**config.mk**
```make
export PLATFORM = ihp-sg13g2
export DESIGN_NAME = fproc_meas_buf
export DESIGN_NICKNAME = d
export VERILOG_FILES = /design/src/rtl/fproc_meas_pkg.sv /design/src/rtl/fproc_meas_core_fsm.sv /design/src/rtl/fproc_meas_buf.sv
export SDC_FILE = /design/constraint.sdc
export NUM_CORES = 1
export LEC_CHECK = 0
export ABC_AREA = 1
export ABC_CLOCK_PERIOD_IN_PS = 1160
export BUFFER_PORTS_ARGS = -buffer_cell sg13g2_buf_1
export CAP_MARGIN = 20
export CORE_UTILIZATION = 50
export CTS_CLUSTER_DIAMETER = 50
export DETAILED_ROUTE_END_ITERATION = 7
export HOLD_SLACK_MARGIN = 0.12
export PLACE_DENSITY = 0.82
export SLEW_MARGIN = 25
export SYNTH_ARGS = -nofsm -noshare
export SYNTH_HDL_FRONTEND = slang
export SYNTH_HIERARCHICAL = 1
export SYNTH_SLANG_ARGS = --single-unit
```
**constraint.sdc**
```tcl
create_clock -name clk -period 1.16 [get_ports clk]
set_input_delay 0.174 -clock clk [delete_from_list [all_inputs] [get_ports clk]]
set_output_delay 0.174 -clock clk [all_outputs]
set_load 0.05 [all_outputs]
```
**src/rtl/fproc_meas_pkg.sv**
```systemverilog
// fproc_meas_pkg: shared state enum, request-mode constants and id-width helper for the measurement buffer.
package fproc_meas_pkg;
   typedef enum logic {IDLE, WAIT} state_t;
   localparam logic MODE_NEXT = 1'b0;
   localparam logic MODE_LATEST = 1'b1;
   function automatic int id_width(input int n);
      return ($clog2(n) + 1 > 1) ? $clog2(n) + 1 : 1;
   endfunction
endpackage

```
**src/rtl/fproc_meas_core_fsm.sv**
```systemverilog
// fproc_meas_core_fsm: per-core request FSM serving one core from the shared measurement channels.
// Optional WAIT timeout is built only when FPROC_MEAS_TIMEOUT_EN is defined.
module fproc_meas_core_fsm
   import fproc_meas_pkg::*;
#(
   parameter int N_MEAS = 5,
   parameter int MEAS_WIDTH = 1,
   parameter int DATA_WIDTH = 32,
   parameter int TIMEOUT_CYCLES = 1024,
   parameter int ID_W = id_width(N_MEAS)
) (
   input  logic                         clk,
   input  logic                         reset_n,
   input  logic                         enable,
   input  logic                         mode,
   input  logic [ID_W-1:0]              id,
   input  logic [N_MEAS-1:0]            avail,
   input  logic [N_MEAS-1:0]            meas_valid,
   input  logic [N_MEAS*MEAS_WIDTH-1:0] meas,
   input  logic [N_MEAS*MEAS_WIDTH-1:0] meas_reg,
   output logic                         ready,
   output logic                         err,
   output logic [DATA_WIDTH-1:0]        data
);
   state_t state;
   logic [ID_W-1:0] addr;
   logic id_ok, id_avail, addr_valid, expired;
   logic [MEAS_WIDTH-1:0] id_stored, addr_live;
   // Loop muxes keep out-of-range ids from ever indexing the channel vectors.
   always_comb begin
      id_ok = 1'b0;
      id_avail = 1'b0;
      id_stored = '0;
      addr_valid = 1'b0;
      addr_live = '0;
      for (int j = 0; j < N_MEAS; j++) begin
         if (id == ID_W'(j)) begin
            id_ok = 1'b1;
            id_avail = avail[j];
            id_stored = meas_reg[j*MEAS_WIDTH +: MEAS_WIDTH];
         end
         if (addr == ID_W'(j)) begin
            addr_valid = meas_valid[j];
            addr_live = meas[j*MEAS_WIDTH +: MEAS_WIDTH];
         end
      end
   end
`ifdef FPROC_MEAS_TIMEOUT_EN
   localparam int CNT_W = TIMEOUT_CYCLES > 1 ? $clog2(TIMEOUT_CYCLES) : 1;
   logic [CNT_W-1:0] cnt;
   assign expired = state == WAIT && cnt == CNT_W'(TIMEOUT_CYCLES - 1);
   always_ff @(posedge clk) begin
      if (!reset_n || state != WAIT || addr_valid || expired) cnt <= '0;
      else cnt <= cnt + 1'b1;
   end
`else
   assign expired = 1'b0;
`endif
   always_ff @(posedge clk) begin
      if (!reset_n) begin
         state <= IDLE;
         addr <= '0;
         ready <= 1'b0;
         err <= 1'b0;
         data <= '0;
      end else begin
         ready <= 1'b0;
         err <= 1'b0;
         data <= '0;
         if (state == IDLE && enable) begin
            if (!id_ok) begin
               ready <= 1'b1;
               err <= 1'b1;
            end else if (mode == MODE_LATEST && id_avail) begin
               ready <= 1'b1;
               data <= DATA_WIDTH'(id_stored);
            end else begin
               addr <= id;
               state <= WAIT;
            end
         end else if (state == WAIT && (addr_valid || expired)) begin
            ready <= 1'b1;
            err <= !addr_valid;
            data <= addr_valid ? DATA_WIDTH'(addr_live) : '0;
            state <= IDLE;
         end
      end
   end
endmodule

```
**src/rtl/fproc_meas_buf.sv**
```systemverilog
// fproc_meas_buf: captures measurement strobes and serves per-core NEXT/LATEST requests.
// Define FPROC_MEAS_TIMEOUT_EN to add the per-core WAIT timeout.
module fproc_meas_buf
   import fproc_meas_pkg::*;
#(
   parameter int N_CORES = 5,
   parameter int N_MEAS = N_CORES,
   parameter int MEAS_WIDTH = 1,
   parameter int DATA_WIDTH = 32,
   parameter int TIMEOUT_CYCLES = 1024,
   localparam int ID_W = id_width(N_MEAS)
) (
   input  logic                         clk,
   input  logic                         reset_n,
   input  logic [N_MEAS*MEAS_WIDTH-1:0] meas,
   input  logic [N_MEAS-1:0]            meas_valid,
   input  logic [N_CORES-1:0]           core_enable,
   input  logic [N_CORES*ID_W-1:0]      core_id,
   input  logic [N_CORES-1:0]           core_mode,
   output logic [N_CORES-1:0]           core_ready,
   output logic [N_CORES*DATA_WIDTH-1:0] core_data,
   output logic [N_CORES-1:0]           core_err
);
   logic [N_MEAS-1:0] avail;
   logic [N_MEAS*MEAS_WIDTH-1:0] meas_reg;
   always_ff @(posedge clk) begin
      if (!reset_n) begin
         avail <= '0;
         meas_reg <= '0;
      end else begin
         for (int j = 0; j < N_MEAS; j++) begin
            if (meas_valid[j]) begin
               avail[j] <= 1'b1;
               meas_reg[j*MEAS_WIDTH +: MEAS_WIDTH] <= meas[j*MEAS_WIDTH +: MEAS_WIDTH];
            end
         end
      end
   end
   for (genvar i = 0; i < N_CORES; i++) begin : g_core
      fproc_meas_core_fsm #(
         .N_MEAS(N_MEAS),
         .MEAS_WIDTH(MEAS_WIDTH),
         .DATA_WIDTH(DATA_WIDTH),
         .TIMEOUT_CYCLES(TIMEOUT_CYCLES),
         .ID_W(ID_W)
      ) u_fsm (
         .clk(clk),
         .reset_n(reset_n),
         .enable(core_enable[i]),
         .mode(core_mode[i]),
         .id(core_id[i*ID_W +: ID_W]),
         .avail(avail),
         .meas_valid(meas_valid),
         .meas(meas),
         .meas_reg(meas_reg),
         .ready(core_ready[i]),
         .err(core_err[i]),
         .data(core_data[i*DATA_WIDTH +: DATA_WIDTH])
      );
   end
endmodule

```
==> implementation parameters, run 1 <==
Parameter                              Value

Status
  Run status    completed

Clock tree
  Later-pin clock latency in the skew report    between 0.2 and 0.25 ns
  # H-tree levels    3
  Count of hold-fix buffers inserted at cts    0
  Number of buffers between clock root and the deepest sink    2
  Clock root buffer master    sg13g2_buf_4
  TritonCTS clock tree    built
  Number of clock sinks seen by CTS    50
  TritonCTS buffer count    9
  Clock transition at the registers of the reported paths    ~0.060 ns

Routing
  Vias    3,889
  Drt wl/cell    approximately 23 um
  DRT Metal2 WL    between 10,000 and 15,000 um
  Pre-antenna DRT Iters    4
  Metal4 wire len    ~670 um
  Via-to-Cell Ratio    approximately 4.9
  Antenna Nets Post-Route    0
  Count of unresolved DRC violations after routing    0
  Aggregate routed wire length    between 15,000 and 20,000 um
  Sum of Metal3 wire segment lengths after detailed routing    ~7400 um
  Number of DRC markers after the initial detailed-route iteration    between 200 and 300

Global routing
  Largest net degree at the start of global routing    9
  Global-route wire length before repair    between 20,000 and 30,000 um
  Vias in the first global route    between 3,000 and 4,000
  Global route total overflow    0
  Aggregate global-route resource usage    a little under a tenth
  Antenna violations before repair    0

Yosys
  Largest family of logic cells by synthesized area    simple AND/OR/NAND/NOR gates
  Share of cell area taken by muxes after synthesis    0%
  Average instance area after synthesis    around 12 sq um
  Area share of the largest cell type after synthesis    between 30 and 40%
  Synth unique cells    25
  Mapped Cells    660
  Compound-Gate Fraction of Synth Area    around 2.9%
  Number of synthesized register bits    50
  Post-Syn Area    7600 sq um
  Cell types with the highest counts after synthesis    sg13g2_buf_1 (155), sg13g2_nand2_1 (76), sg13g2_nand3_1 (61)
  Xor/xnor share of the synthesized area    0%
  Cell accounting for the most synthesized area    sg13g2_dfrbpq_1
  Top post-synthesis cells by area    sg13g2_dfrbpq_1 (32%), sg13g2_buf_1 (15%), sg13g2_nand3_1 (7.3%)
  Most used standard cell by instance count after synthesis    sg13g2_buf_1
  Prevailing post-synth register cell    sg13g2_dfrbpq_1
  Total of warnings raised by yosys    8
  Sequential share of the synthesized area    32.3%
  Simple-gate share of the synthesized area    43.4%

STA
  Setup Skew    0.00643 ns
  Fin Hold WS    approximately 0.14 ns
  Final setup slack of the worst path    about 0.11 ns
  Max-fanout violation count    0
  Transition time of the tightest slew-check pin    between 0.2 and 0.3 ns
  Peak clock frequency supported by timing    approximately 0.95 GHz
  Worst-case headroom to the max-slew limit    roughly nine tenths
  Setup repair after global routing missed its margin    no
  Endpoints failing setup    0
  Slew Limit Fails    0
  Final period util    90.6%
  Final TNS setup    0 ns
  Clock period minus worst slack    between 1 and 1.5 ns
  Total count of hold-check failures in the final report    0

Floorplan
  Chip height    about 160 um
  Boundary Pins    212
  Std-Cell Rows    32
  Well-tap cell count    0
  Initial core utilization    51.1%
  Floorplan Core Area    roughly 15,000 sq um
  Die boundary width    ~160 um
  Die Outline Area    between 20,000 and 30,000 sq um

Final layout
  Area used by multi-input combinational logic    ~3500 sq um
  Share of final-layout standard cells stronger than drive strength 1    just over 10%
  Final Non-Filler Cells    between 700 and 800
  Layout filler cell count    ~860
  Area grow syn2layout    13.5%
  Register Area    between 2000 and 2500 sq um
  Largest register by flop count    g_core.u_fsm/addr
  Max FFs per register    20
  Antenna cell count    0
  Number of nets in the finished design    approximately 830

Setup path
  Number of buffer and inverter instances along the worst setup path    1
  Kind of start point of the critical path    flop
  Cell Chain, Critical Path    nand3_1 > nand2_1 > nor2b_1 > nand2_2 > nand2_2 > nand3_1 > buf_1 > a21oi_1
  Arrival time at the worst endpoint    about 1.2 ns
  Critical Path Start    avail[0]
  Cell at the slowest stage of the critical path    sg13g2_dfrbpq_2
  Data required, critical path    1.28 ns
  Category of cells accounting for the largest share of critical-path delay    simple AND/OR/NAND/NOR gates
  Largest stage delay, worst path    between 0.2 and 0.3 ns
  Nature of the critical path endpoint    flop
  Critical path fanouts, max    6
  Start-to-end type of the worst setup path    flop to flop
  Reg-to-reg critical path startpoint    avail[0]

Place
  Total half-perimeter wirelength after legalization and detailed placement    approximately 15,000 um
  Quantity of I/O buffers inserted on ports    56
  Weighted congestion reported at the end of routability-driven placement    slightly below 0.6
  Post-Place Cells    around 770
  Setup Slack @ Placement    -0.0308 ns

Power and ir drop
  Register share of total power    between 50% and 60%
  Int Pwr    2.96 mW
  Proportion of power drawn by combinational gates    between 20% and 30%
  Clk pwr share    between 15 and 20%
  IR drop worst, VDD    approximately 6800 uV
  PD cells    499 nW/um^2
  Psw    1.35 mW
  Leakage dissipation    between 400 and 500 nW
  Switching part of the total    31.3%

Job
  Total of max-cap violations    0

Min path
  Worst hold path type    primary input to flop
  Startpoint of the tightest hold check path    reset_n
[kinds of logic (layout without fill, tap and decap cells)]
family	count (synthesis)	after routing
simple gates	353	353
buf+inv	225	159
flops	50	50
compound gates	21	21
other cells	11	205
[timing repair]
item | 4_1_cts | 5_1_grt
endpoints found under the setup margin | 0 | 19
gates resized for setup | 0 | 6
setup buffers | 0 | 4
[placed cells by master, fill, tap and decap left out, types with 5 or more instances in the layout]
master,synthesis,layout
sg13g2_a21oi_2,5,5
sg13g2_inv_4,6,6
sg13g2_nor3_1,5,5
sg13g2_dfrbpq_2,0,5
sg13g2_buf_4,0,10
sg13g2_inv_2,6,6
sg13g2_buf_1,155,69
sg13g2_nand2_2,20,20
sg13g2_a21oi_1,10,10
sg13g2_tiehi,6,50
sg13g2_nor2_2,13,13
sg13g2_nor4_1,6,6
sg13g2_dfrbpq_1,50,45
sg13g2_nor2_1,33,33
sg13g2_nand2b_1,12,12
sg13g2_nor2b_2,9,10
sg13g2_nand3_1,61,61
sg13g2_o21ai_1,6,6
sg13g2_and3_1,24,24
sg13g2_nand4_1,42,42
sg13g2_nand2_1,76,76
sg13g2_nor2b_1,43,42
sg13g2_inv_1,58,64
sg13g2_tielo,5,155
[tightest hold or removal path: stages]
cell	delay [ns]
sg13g2_buf_1	0.08
sg13g2_nand3_1	0.05
sg13g2_nand2_1	0.04
[area by class of cell]
cell class	instances	area share, %
tie cells	205	17.3
clock buffers	9	1.52
clock inverters	6	0.379
multi-input cells	374	40.8
flip-flops and latches	50	28.5
inverters	70	4.93
repair buffers	74	6.57
[final timing paths]
path         slack [ns]                      end  cells after the start
max                0.11    g_core[1].u_fsm/state                      8
min                0.14    g_core[0].u_fsm/ready                      3
max reg2reg        0.11    g_core[1].u_fsm/state                      8
min reg2reg        0.32  g_core[4].u_fsm/addr[3]                      1
[metal layers]
| metal | share of wire [%] | GRT usage (%) |
|---|---|---|
| Metal2 | 55 | 24.4 |
| Metal5 | 0.11 | 0 |
| Metal3 | 41 | 13.7 |
| Metal4 | 3.7 | 0.128 |
[through the flow]
step                      power (mW)  instance area (sq um)  util, %
after global placement          3.55                   8410     56.6
after detailed placement        3.58                   8410     56.6
after floorplan                 3.47                   9000        -
after CTS                       4.27                   8570     57.7
after global routing            4.47                   8620     58.0
final                           4.30                   8620     58.0
[power groups by stage]
stage,clock [mW],combinational [mW],sequential [mW]
2_1_floorplan,0,0.929,2.54
3_3_place_gp,0,1.03,2.52
3_5_place_dp,0,1.05,2.53
4_1_cts,0.721,1.05,2.49
5_1_grt,0.794,1.17,2.51
6_report,0.706,1.10,2.50
(Power assumes the default switching activity.)
==> inputs of run 2 (changes only) <==
==> constraint.sdc (replaced) <==
create_clock -name clk -period 1.16 [get_ports clk]
set_input_delay 0.116 -clock clk [delete_from_list [all_inputs] [get_ports clk]]
set_output_delay 0.116 -clock clk [all_outputs]
set_load 0.05 [all_outputs]
==> implementation parameters, run 2 (synthesis gave the netlist of run 1 again) <==
Parameter                              Value

STA
  Final period util    93.5% (was 90.6%)
  Clock period minus worst slack    1.09 ns (was 1.05 ns)
  Endpoints failing setup    0 (unchanged)
  Total count of hold-check failures in the final report    0 (unchanged)
  Fin Hold WS    0.140 ns (was 0.141 ns)
  Final TNS setup    0 ns (unchanged)
  Worst-case headroom to the max-slew limit    88.5% (was 89.0%)
  Slew Limit Fails    0 (unchanged)
  Peak clock frequency supported by timing    0.922 GHz (was 0.951 GHz)
  Setup Skew    0.00973 ns (was 0.00643 ns)
  Final setup slack of the worst path    0.0749 ns (was 0.109 ns)
  Max-fanout violation count    0 (unchanged)
  Transition time of the tightest slew-check pin    0.288 ns (was 0.275 ns)

Clock tree
  # H-tree levels    3 (unchanged)
  Clock transition at the registers of the reported paths    0.05 ns (was 0.06 ns)
  Number of buffers between clock root and the deepest sink    2 (unchanged)
  Later-pin clock latency in the skew report    0.24 ns (about the same)
  Number of clock sinks seen by CTS    50 (unchanged)
  TritonCTS clock tree    built (unchanged)
  Clock root buffer master    sg13g2_buf_4 (unchanged)
  TritonCTS buffer count    9 (unchanged)

Setup path
  Reg-to-reg critical path endpoint    g_core[1].u_fsm/state (unchanged)
  Kind of start point of the critical path    flop (unchanged)
  Critical path fanouts, max    6 (unchanged)
  Number of buffer and inverter instances along the worst setup path    1 (unchanged)
  Arrival time at the worst endpoint    1.20 ns (was 1.17 ns)
  Cell at the slowest stage of the critical path    sg13g2_dfrbpq_1 (was sg13g2_dfrbpq_2)
  Category of cells accounting for the largest share of critical-path delay    simple AND/OR/NAND/NOR gates (unchanged)
  Reg-to-reg critical path startpoint    avail[0] (unchanged)
  Nature of the critical path endpoint    flop (unchanged)
  Worst R2R Setup Slack    0.07 ns (was 0.11 ns)
  Data required, critical path    1.28 ns (about the same)
  Cell Chain, Critical Path    nand3_1 > nand2_1 > nor2b_1 > nand2_2 > nand2_2 > nand3_1 > buf_1 > a21oi_1 (unchanged)
  Number of cells on the worst reg-to-reg path    8 (unchanged)
  Start-to-end type of the worst setup path    flop to flop (unchanged)
  Largest stage delay, worst path    0.26 ns (was 0.25 ns)

Final layout
  Largest register by flop count    g_core.u_fsm/addr (unchanged)
  Area grow syn2layout    13.5% (about the same)
  Final design instance area without fill    8620 sq um (about the same)
  Max FFs per register    20 (unchanged)
  Most used cells in the layout excluding fill and tap cells    sg13g2_tielo (155), sg13g2_nand2_1 (76), sg13g2_buf_1 (70) (was sg13g2_tielo (155), sg13g2_nand2_1 (76), sg13g2_buf_1 (69))
  Number of nets in the finished design    827 (was 826)
  Share of final-layout standard cells stronger than drive strength 1    9.25% (was 10.2%)
  Share of the core filled with cells in the final layout    58.0% (about the same)
  Most common library cell in the layout ignoring fill and taps    sg13g2_tielo (unchanged)
  Antenna cell count    0 (unchanged)
  Final Non-Filler Cells    789 (was 788)

Min path
  Count of cells along the worst hold path    4 (was 3)
  Worst hold path type    primary input to flop (unchanged)
  End point of the worst hold path    g_core[0].u_fsm/err (was g_core[0].u_fsm/ready)
  Startpoint of the tightest hold check path    core_enable[0] (was reset_n)

Routing
  DRT Metal2 WL    9650 um (was 10,000 um)
  Drt wl/cell    22.3 um (was 23.0 um)
  Number of DRC markers after the initial detailed-route iteration    279 (was 269)
  Sum of Metal3 wire segment lengths after detailed routing    7290 um (was 7440 um)
  Aggregate routed wire length    17,600 um (was 18,200 um)
  Vias    3,940 (was 3,889)
  Pre-antenna DRT Iters    4 (unchanged)
  Metal4 wire len    648 um (was 673 um)
  Count of unresolved DRC violations after routing    0 (unchanged)
  Via-to-Cell Ratio    4.99 (was 4.94)
  Antenna Nets Post-Route    0 (unchanged)

Power and ir drop
  Leakage dissipation    410 nW (was 414 nW)
  IR drop worst, VDD    12,800 uV (was 6830 uV)
  Final total power    4.29 mW (was 4.30 mW)
  PD cells    498 nW/um^2 (was 499 nW/um^2)

Floorplan
  Die boundary width    158 um (unchanged)
  Floorplan Core Area    14,900 sq um (unchanged)
  Initial core utilization    51.1% (unchanged)
  Die Outline Area    25,000 sq um (unchanged)
  Std-Cell Rows    32 (unchanged)
  Boundary Pins    212 (unchanged)
  Chip height    158 um (unchanged)
  Well-tap cell count    0 (unchanged)

Global routing
  Antenna violations before repair    0 (unchanged)
  Global-route wire length before repair    25,200 um (was 25,800 um)
  Aggregate global-route resource usage    8.98% (was 9.26%)
  Global route total overflow    0 (unchanged)
  Largest net degree at the start of global routing    9 (unchanged)
  Vias in the first global route    3,758 (was 3,698)

Job
  Total of max-cap violations    0 (unchanged)

Place
  Cell area after placement    8360 sq um (was 8410 sq um)
  Post-Place Cells    765 (was 769)
  Weighted congestion reported at the end of routability-driven placement    0.582 (about the same)
  Quantity of I/O buffers inserted on ports    56 (unchanged)
  Setup Slack @ Placement    0.0341 ns (was -0.0308 ns)
  Total half-perimeter wirelength after legalization and detailed placement    14,300 um (was 14,900 um)

Status
  Run status    completed (unchanged)
## run 2: cell count changes in the layout (fill, tap and decap cells not counted), sizes merged
| cell | previous run | this run |
|---|---|---|
| dlygate4sd3 | 0 | 2 |
| buf | 83 | 82 |
## run 2: worst register-to-register path, stage by stage (launching register included)
cell and delay [ns]:
sg13g2_dfrbpq_1 0.26, sg13g2_nand3_1 0.08, sg13g2_nand2_1 0.06, sg13g2_nor2b_1 0.09, sg13g2_nand2_2 0.06, sg13g2_nand2_2 0.07, sg13g2_nand3_1 0.17, sg13g2_buf_1 0.11
sg13g2_a21oi_1 0.07
## run 2: metal layers
metal	up-vias	track usage [%]	share of wire [%]
Metal3	125	13.9	41
Metal5	-	0	0.017
Metal4	2	0	3.7
Metal1	2073	-	-
Metal2	1740	23.0	55
## run 2: how the worst max path moves through the flow
| stage | startpoint | to | cells after the start |
|---|---|---|---|
| 6_report | avail[0] | g_core[1].u_fsm/state | 8 |
| 5_1_grt | avail[2] | g_core[1].u_fsm/state | 7 |
| 4_1_cts | avail[2] | g_core[2].u_fsm/addr[1] | 7 |
| 3_5_place_dp | core_id[16] | g_core[4].u_fsm/addr[0] | 10 |
| 3_3_place_gp | core_id[8] | g_core[2].u_fsm/addr[1] | 10 |
| 2_1_floorplan | avail[0] | g_core[3].u_fsm/addr[0] | 8 |
## run 2: layout make-up
type                    count  area, sq um
tie cells                 205         1490
flip-flops and latches     50         2450
multi-input cells         374         3520
clock inverters             6         32.7
fillers                   888         6240
inverters                  70          425
repair buffers             75          579
clock buffers               9          131
## run 2: repair_timing
action | CTS | global route
hold buffers | 2 | 0
resized for setup | 0 | 1
endpoints found under the setup margin | 0 | 10
hold endpoints to repair | 2 | 0
setup buffers | 0 | 7
## run 2: power breakdown
group / internal [mW] / total [mW] / switching (mW)
clock network: 0.302 / 0.707 / 0.405
logic: 0.221 / 1.09 / 0.872
registers: 2.43 / 2.49 / 0.0650
==> inputs of run 3 (changes only) <==
--- a/config.mk
+++ b/config.mk
@@ -16,2 +16,3 @@
 export PLACE_DENSITY = 0.82
+export SKIP_CTS_REPAIR_TIMING = 1
 export SLEW_MARGIN = 25
--- a/constraint.sdc
+++ b/constraint.sdc
@@ -3,2 +3,2 @@
 set_output_delay 0.116 -clock clk [all_outputs]
-set_load 0.05 [all_outputs]
+set_load 0.005 [all_outputs]
==> implementation parameters, run 3 (synthesis gave the netlist of run 1 again) <==
Parameter                              Value

Status
  Run status    completed (unchanged)

STA
  Max-fanout violation count    0 (unchanged)
  Slew Limit Fails    0 (unchanged)
  Clock period minus worst slack    1.08 ns (was 1.09 ns)
  Peak clock frequency supported by timing    0.926 GHz (was 0.922 GHz)
  Total count of hold-check failures in the final report    0 (unchanged)
  Transition time of the tightest slew-check pin    0.289 ns (was 0.288 ns)
  Final setup slack of the worst path    0.0800 ns (was 0.0749 ns)
  Final period util    93.1% (was 93.5%)
  Worst-case headroom to the max-slew limit    88.5% (about the same)
  Setup Skew    0.00956 ns (was 0.00973 ns)
  Endpoints failing setup    0 (unchanged)

Final layout
  Share of final-layout standard cells stronger than drive strength 1    9.26% (was 9.25%)
  Number of nets in the finished design    826 (was 827)
  Max FFs per register    20 (unchanged)
  Most common library cell in the layout ignoring fill and taps    sg13g2_tielo (unchanged)
  Area grow syn2layout    13.3% (was 13.5%)
  Most used cells in the layout excluding fill and tap cells    sg13g2_tielo (155), sg13g2_nand2_1 (76), sg13g2_buf_1 (70) (unchanged)
  Antenna cell count    0 (unchanged)
  Share of the core filled with cells in the final layout    57.9% (was 58.0%)
  Largest register by flop count    g_core.u_fsm/addr (unchanged)

Floorplan
  Die Outline Area    25,000 sq um (unchanged)
  Floorplan Core Area    14,900 sq um (unchanged)
  Die boundary width    158 um (unchanged)
  Boundary Pins    212 (unchanged)
  Std-Cell Rows    32 (unchanged)
  Well-tap cell count    0 (unchanged)
  Chip height    158 um (unchanged)
  Initial core utilization    51.1% (unchanged)

Global routing
  Largest net degree at the start of global routing    9 (unchanged)
  Global-route wire length before repair    25,200 um (about the same)
  Aggregate global-route resource usage    8.97% (was 8.98%)
  Global route total overflow    0 (unchanged)
  Antenna violations before repair    0 (unchanged)
  Vias in the first global route    3,752 (was 3,758)

Routing
  Drt wl/cell    22.3 um (about the same)
  Vias    3,915 (was 3,940)
  Antenna Nets Post-Route    0 (unchanged)
  Count of unresolved DRC violations after routing    0 (unchanged)
  Pre-antenna DRT Iters    5 (was 4)
  Aggregate routed wire length    17,600 um (about the same)
  Number of DRC markers after the initial detailed-route iteration    276 (was 279)
  Via-to-Cell Ratio    4.97 (was 4.99)

Power and ir drop
  Psw    0.867 mW (was 1.34 mW)
  IR drop worst, VDD    9890 uV (was 12,800 uV)
  Register share of total power    65.3% (was 58.1%)
  PD cells    443 nW/um^2 (was 498 nW/um^2)
  Clk pwr share    18.5% (was 16.5%)
  Proportion of power drawn by combinational gates    16.2% (was 25.5%)
  Final total power    3.82 mW (was 4.29 mW)
  Switching part of the total    22.7% (was 31.3%)
  Int Pwr    2.95 mW (about the same)
  Leakage dissipation    411 nW (was 410 nW)

Clock tree
  Clock root buffer master    sg13g2_buf_4 (unchanged)
  Number of clock sinks seen by CTS    50 (unchanged)
  # H-tree levels    3 (unchanged)
  Number of buffers between clock root and the deepest sink    2 (unchanged)
  TritonCTS buffer count    9 (unchanged)
  Clock transition at the registers of the reported paths    0.05 ns (about the same)
  Later-pin clock latency in the skew report    0.24 ns (about the same)
  TritonCTS clock tree    built (unchanged)

Setup path
  Critical Path Start    avail[2] (was avail[0])
  Nature of the critical path endpoint    flop (unchanged)
  Kind of start point of the critical path    flop (unchanged)
  Number of cells on the worst reg-to-reg path    7 (was 8)
  Data required, critical path    1.28 ns (about the same)
  Reg-to-reg critical path startpoint    avail[2] (was avail[0])
  CP Capture Point    g_core[1].u_fsm/state (unchanged)
  Reg-to-reg critical path endpoint    g_core[1].u_fsm/state (unchanged)
  Arrival time at the worst endpoint    1.20 ns (about the same)
  Start-to-end type of the worst setup path    flop to flop (unchanged)
  Critical path fanouts, max    6 (unchanged)
  Worst R2R Setup Slack    0.08 ns (was 0.07 ns)

Min path
  Worst hold path type    primary input to flop (unchanged)

Place
  Setup Slack @ Placement    0.0341 ns (unchanged)
  Total half-perimeter wirelength after legalization and detailed placement    14,300 um (unchanged)
  Quantity of I/O buffers inserted on ports    56 (unchanged)
  Weighted congestion reported at the end of routability-driven placement    0.582 (unchanged)

Job
  Total of max-cap violations    0 (unchanged)
==> run 3: cell count changes in the layout (fill, tap and decap cells not counted) <==
cell	change
sg13g2_dlygate4sd3_1	-1
==> run 3: cell type report <==
| type | instances | area (sq um) |
|---|---|---|
| clock inverters | 6 | 32.7 |
| repair buffers | 74 | 562 |
| tie cells | 205 | 1490 |
| multi-input cells | 374 | 3520 |
| fillers | 889 | 6260 |
| flip-flops and latches | 50 | 2450 |
| clock buffers | 9 | 131 |
| inverters | 70 | 425 |
==> run 3: power groups by stage <==
stage | Combinational (mW) | Sequential (mW) | Clock, mW
after floorplan | 0.492 | 2.50 | 0
after global placement | 0.553 | 2.52 | 0
after detailed placement | 0.569 | 2.53 | 0
after CTS | 0.571 | 2.49 | 0.730
after global routing | 0.696 | 2.50 | 0.799
final | 0.619 | 2.49 | 0.705
==> run 3: how the worst min path moves through the flow <==
stage / to / startpoint / cells after the start
final: g_core[4].u_fsm/err / core_enable[4] / 4
after global routing: g_core[4].u_fsm/err / core_enable[4] / 4
after detailed placement: g_core[0].u_fsm/addr[3] / g_core[0].u_fsm/addr[3] / 1
after floorplan: meas_reg[0] / reset_n / 2
after global placement: g_core[2].u_fsm/addr[3] / g_core[2].u_fsm/addr[3] / 1
after CTS: g_core[3].u_fsm/state / reset_n / 3
==> run 3: metal layers <==
| metal | share of wire [%] | vias to the layer above | wire length, um | GRT usage [%] |
|---|---|---|---|---|
| Metal1 | - | 2069 | - | - |
| Metal2 | 55 | 1716 | 9730 | 23.0 |
| Metal3 | 41 | 126 | 7270 | 13.9 |
| Metal4 | 3.2 | 4 | 563 | 0 |
| Metal5 | 0.25 | - | 44 | 0 |
==> run 3: per-stage QoR <==
stage | hold WS, ns | TNS [ns] | instances | area [sq um]
final | 0.136 | 0 | 788 | 8610
after CTS | 0.0757 | 0 | 780 | 8520
after floorplan | 0.198 | 0 | 854 | 9000
after global placement | 0.301 | 0 | 765 | 8360
after detailed placement | 0.302 | 0 | 765 | 8360
after global routing | 0.126 | -0.00462 | 788 | 8610
==> run 3: critical path, cell delays in order (launching register included) <==
cell and delay, ns:
sg13g2_dfrbpq_1 0.27, sg13g2_nand3_1 0.08, sg13g2_nor2b_1 0.14, sg13g2_nand2_2 0.06, sg13g2_nand2_2 0.07, sg13g2_nand3_1 0.17
sg13g2_buf_1 0.11, sg13g2_a21oi_1 0.07
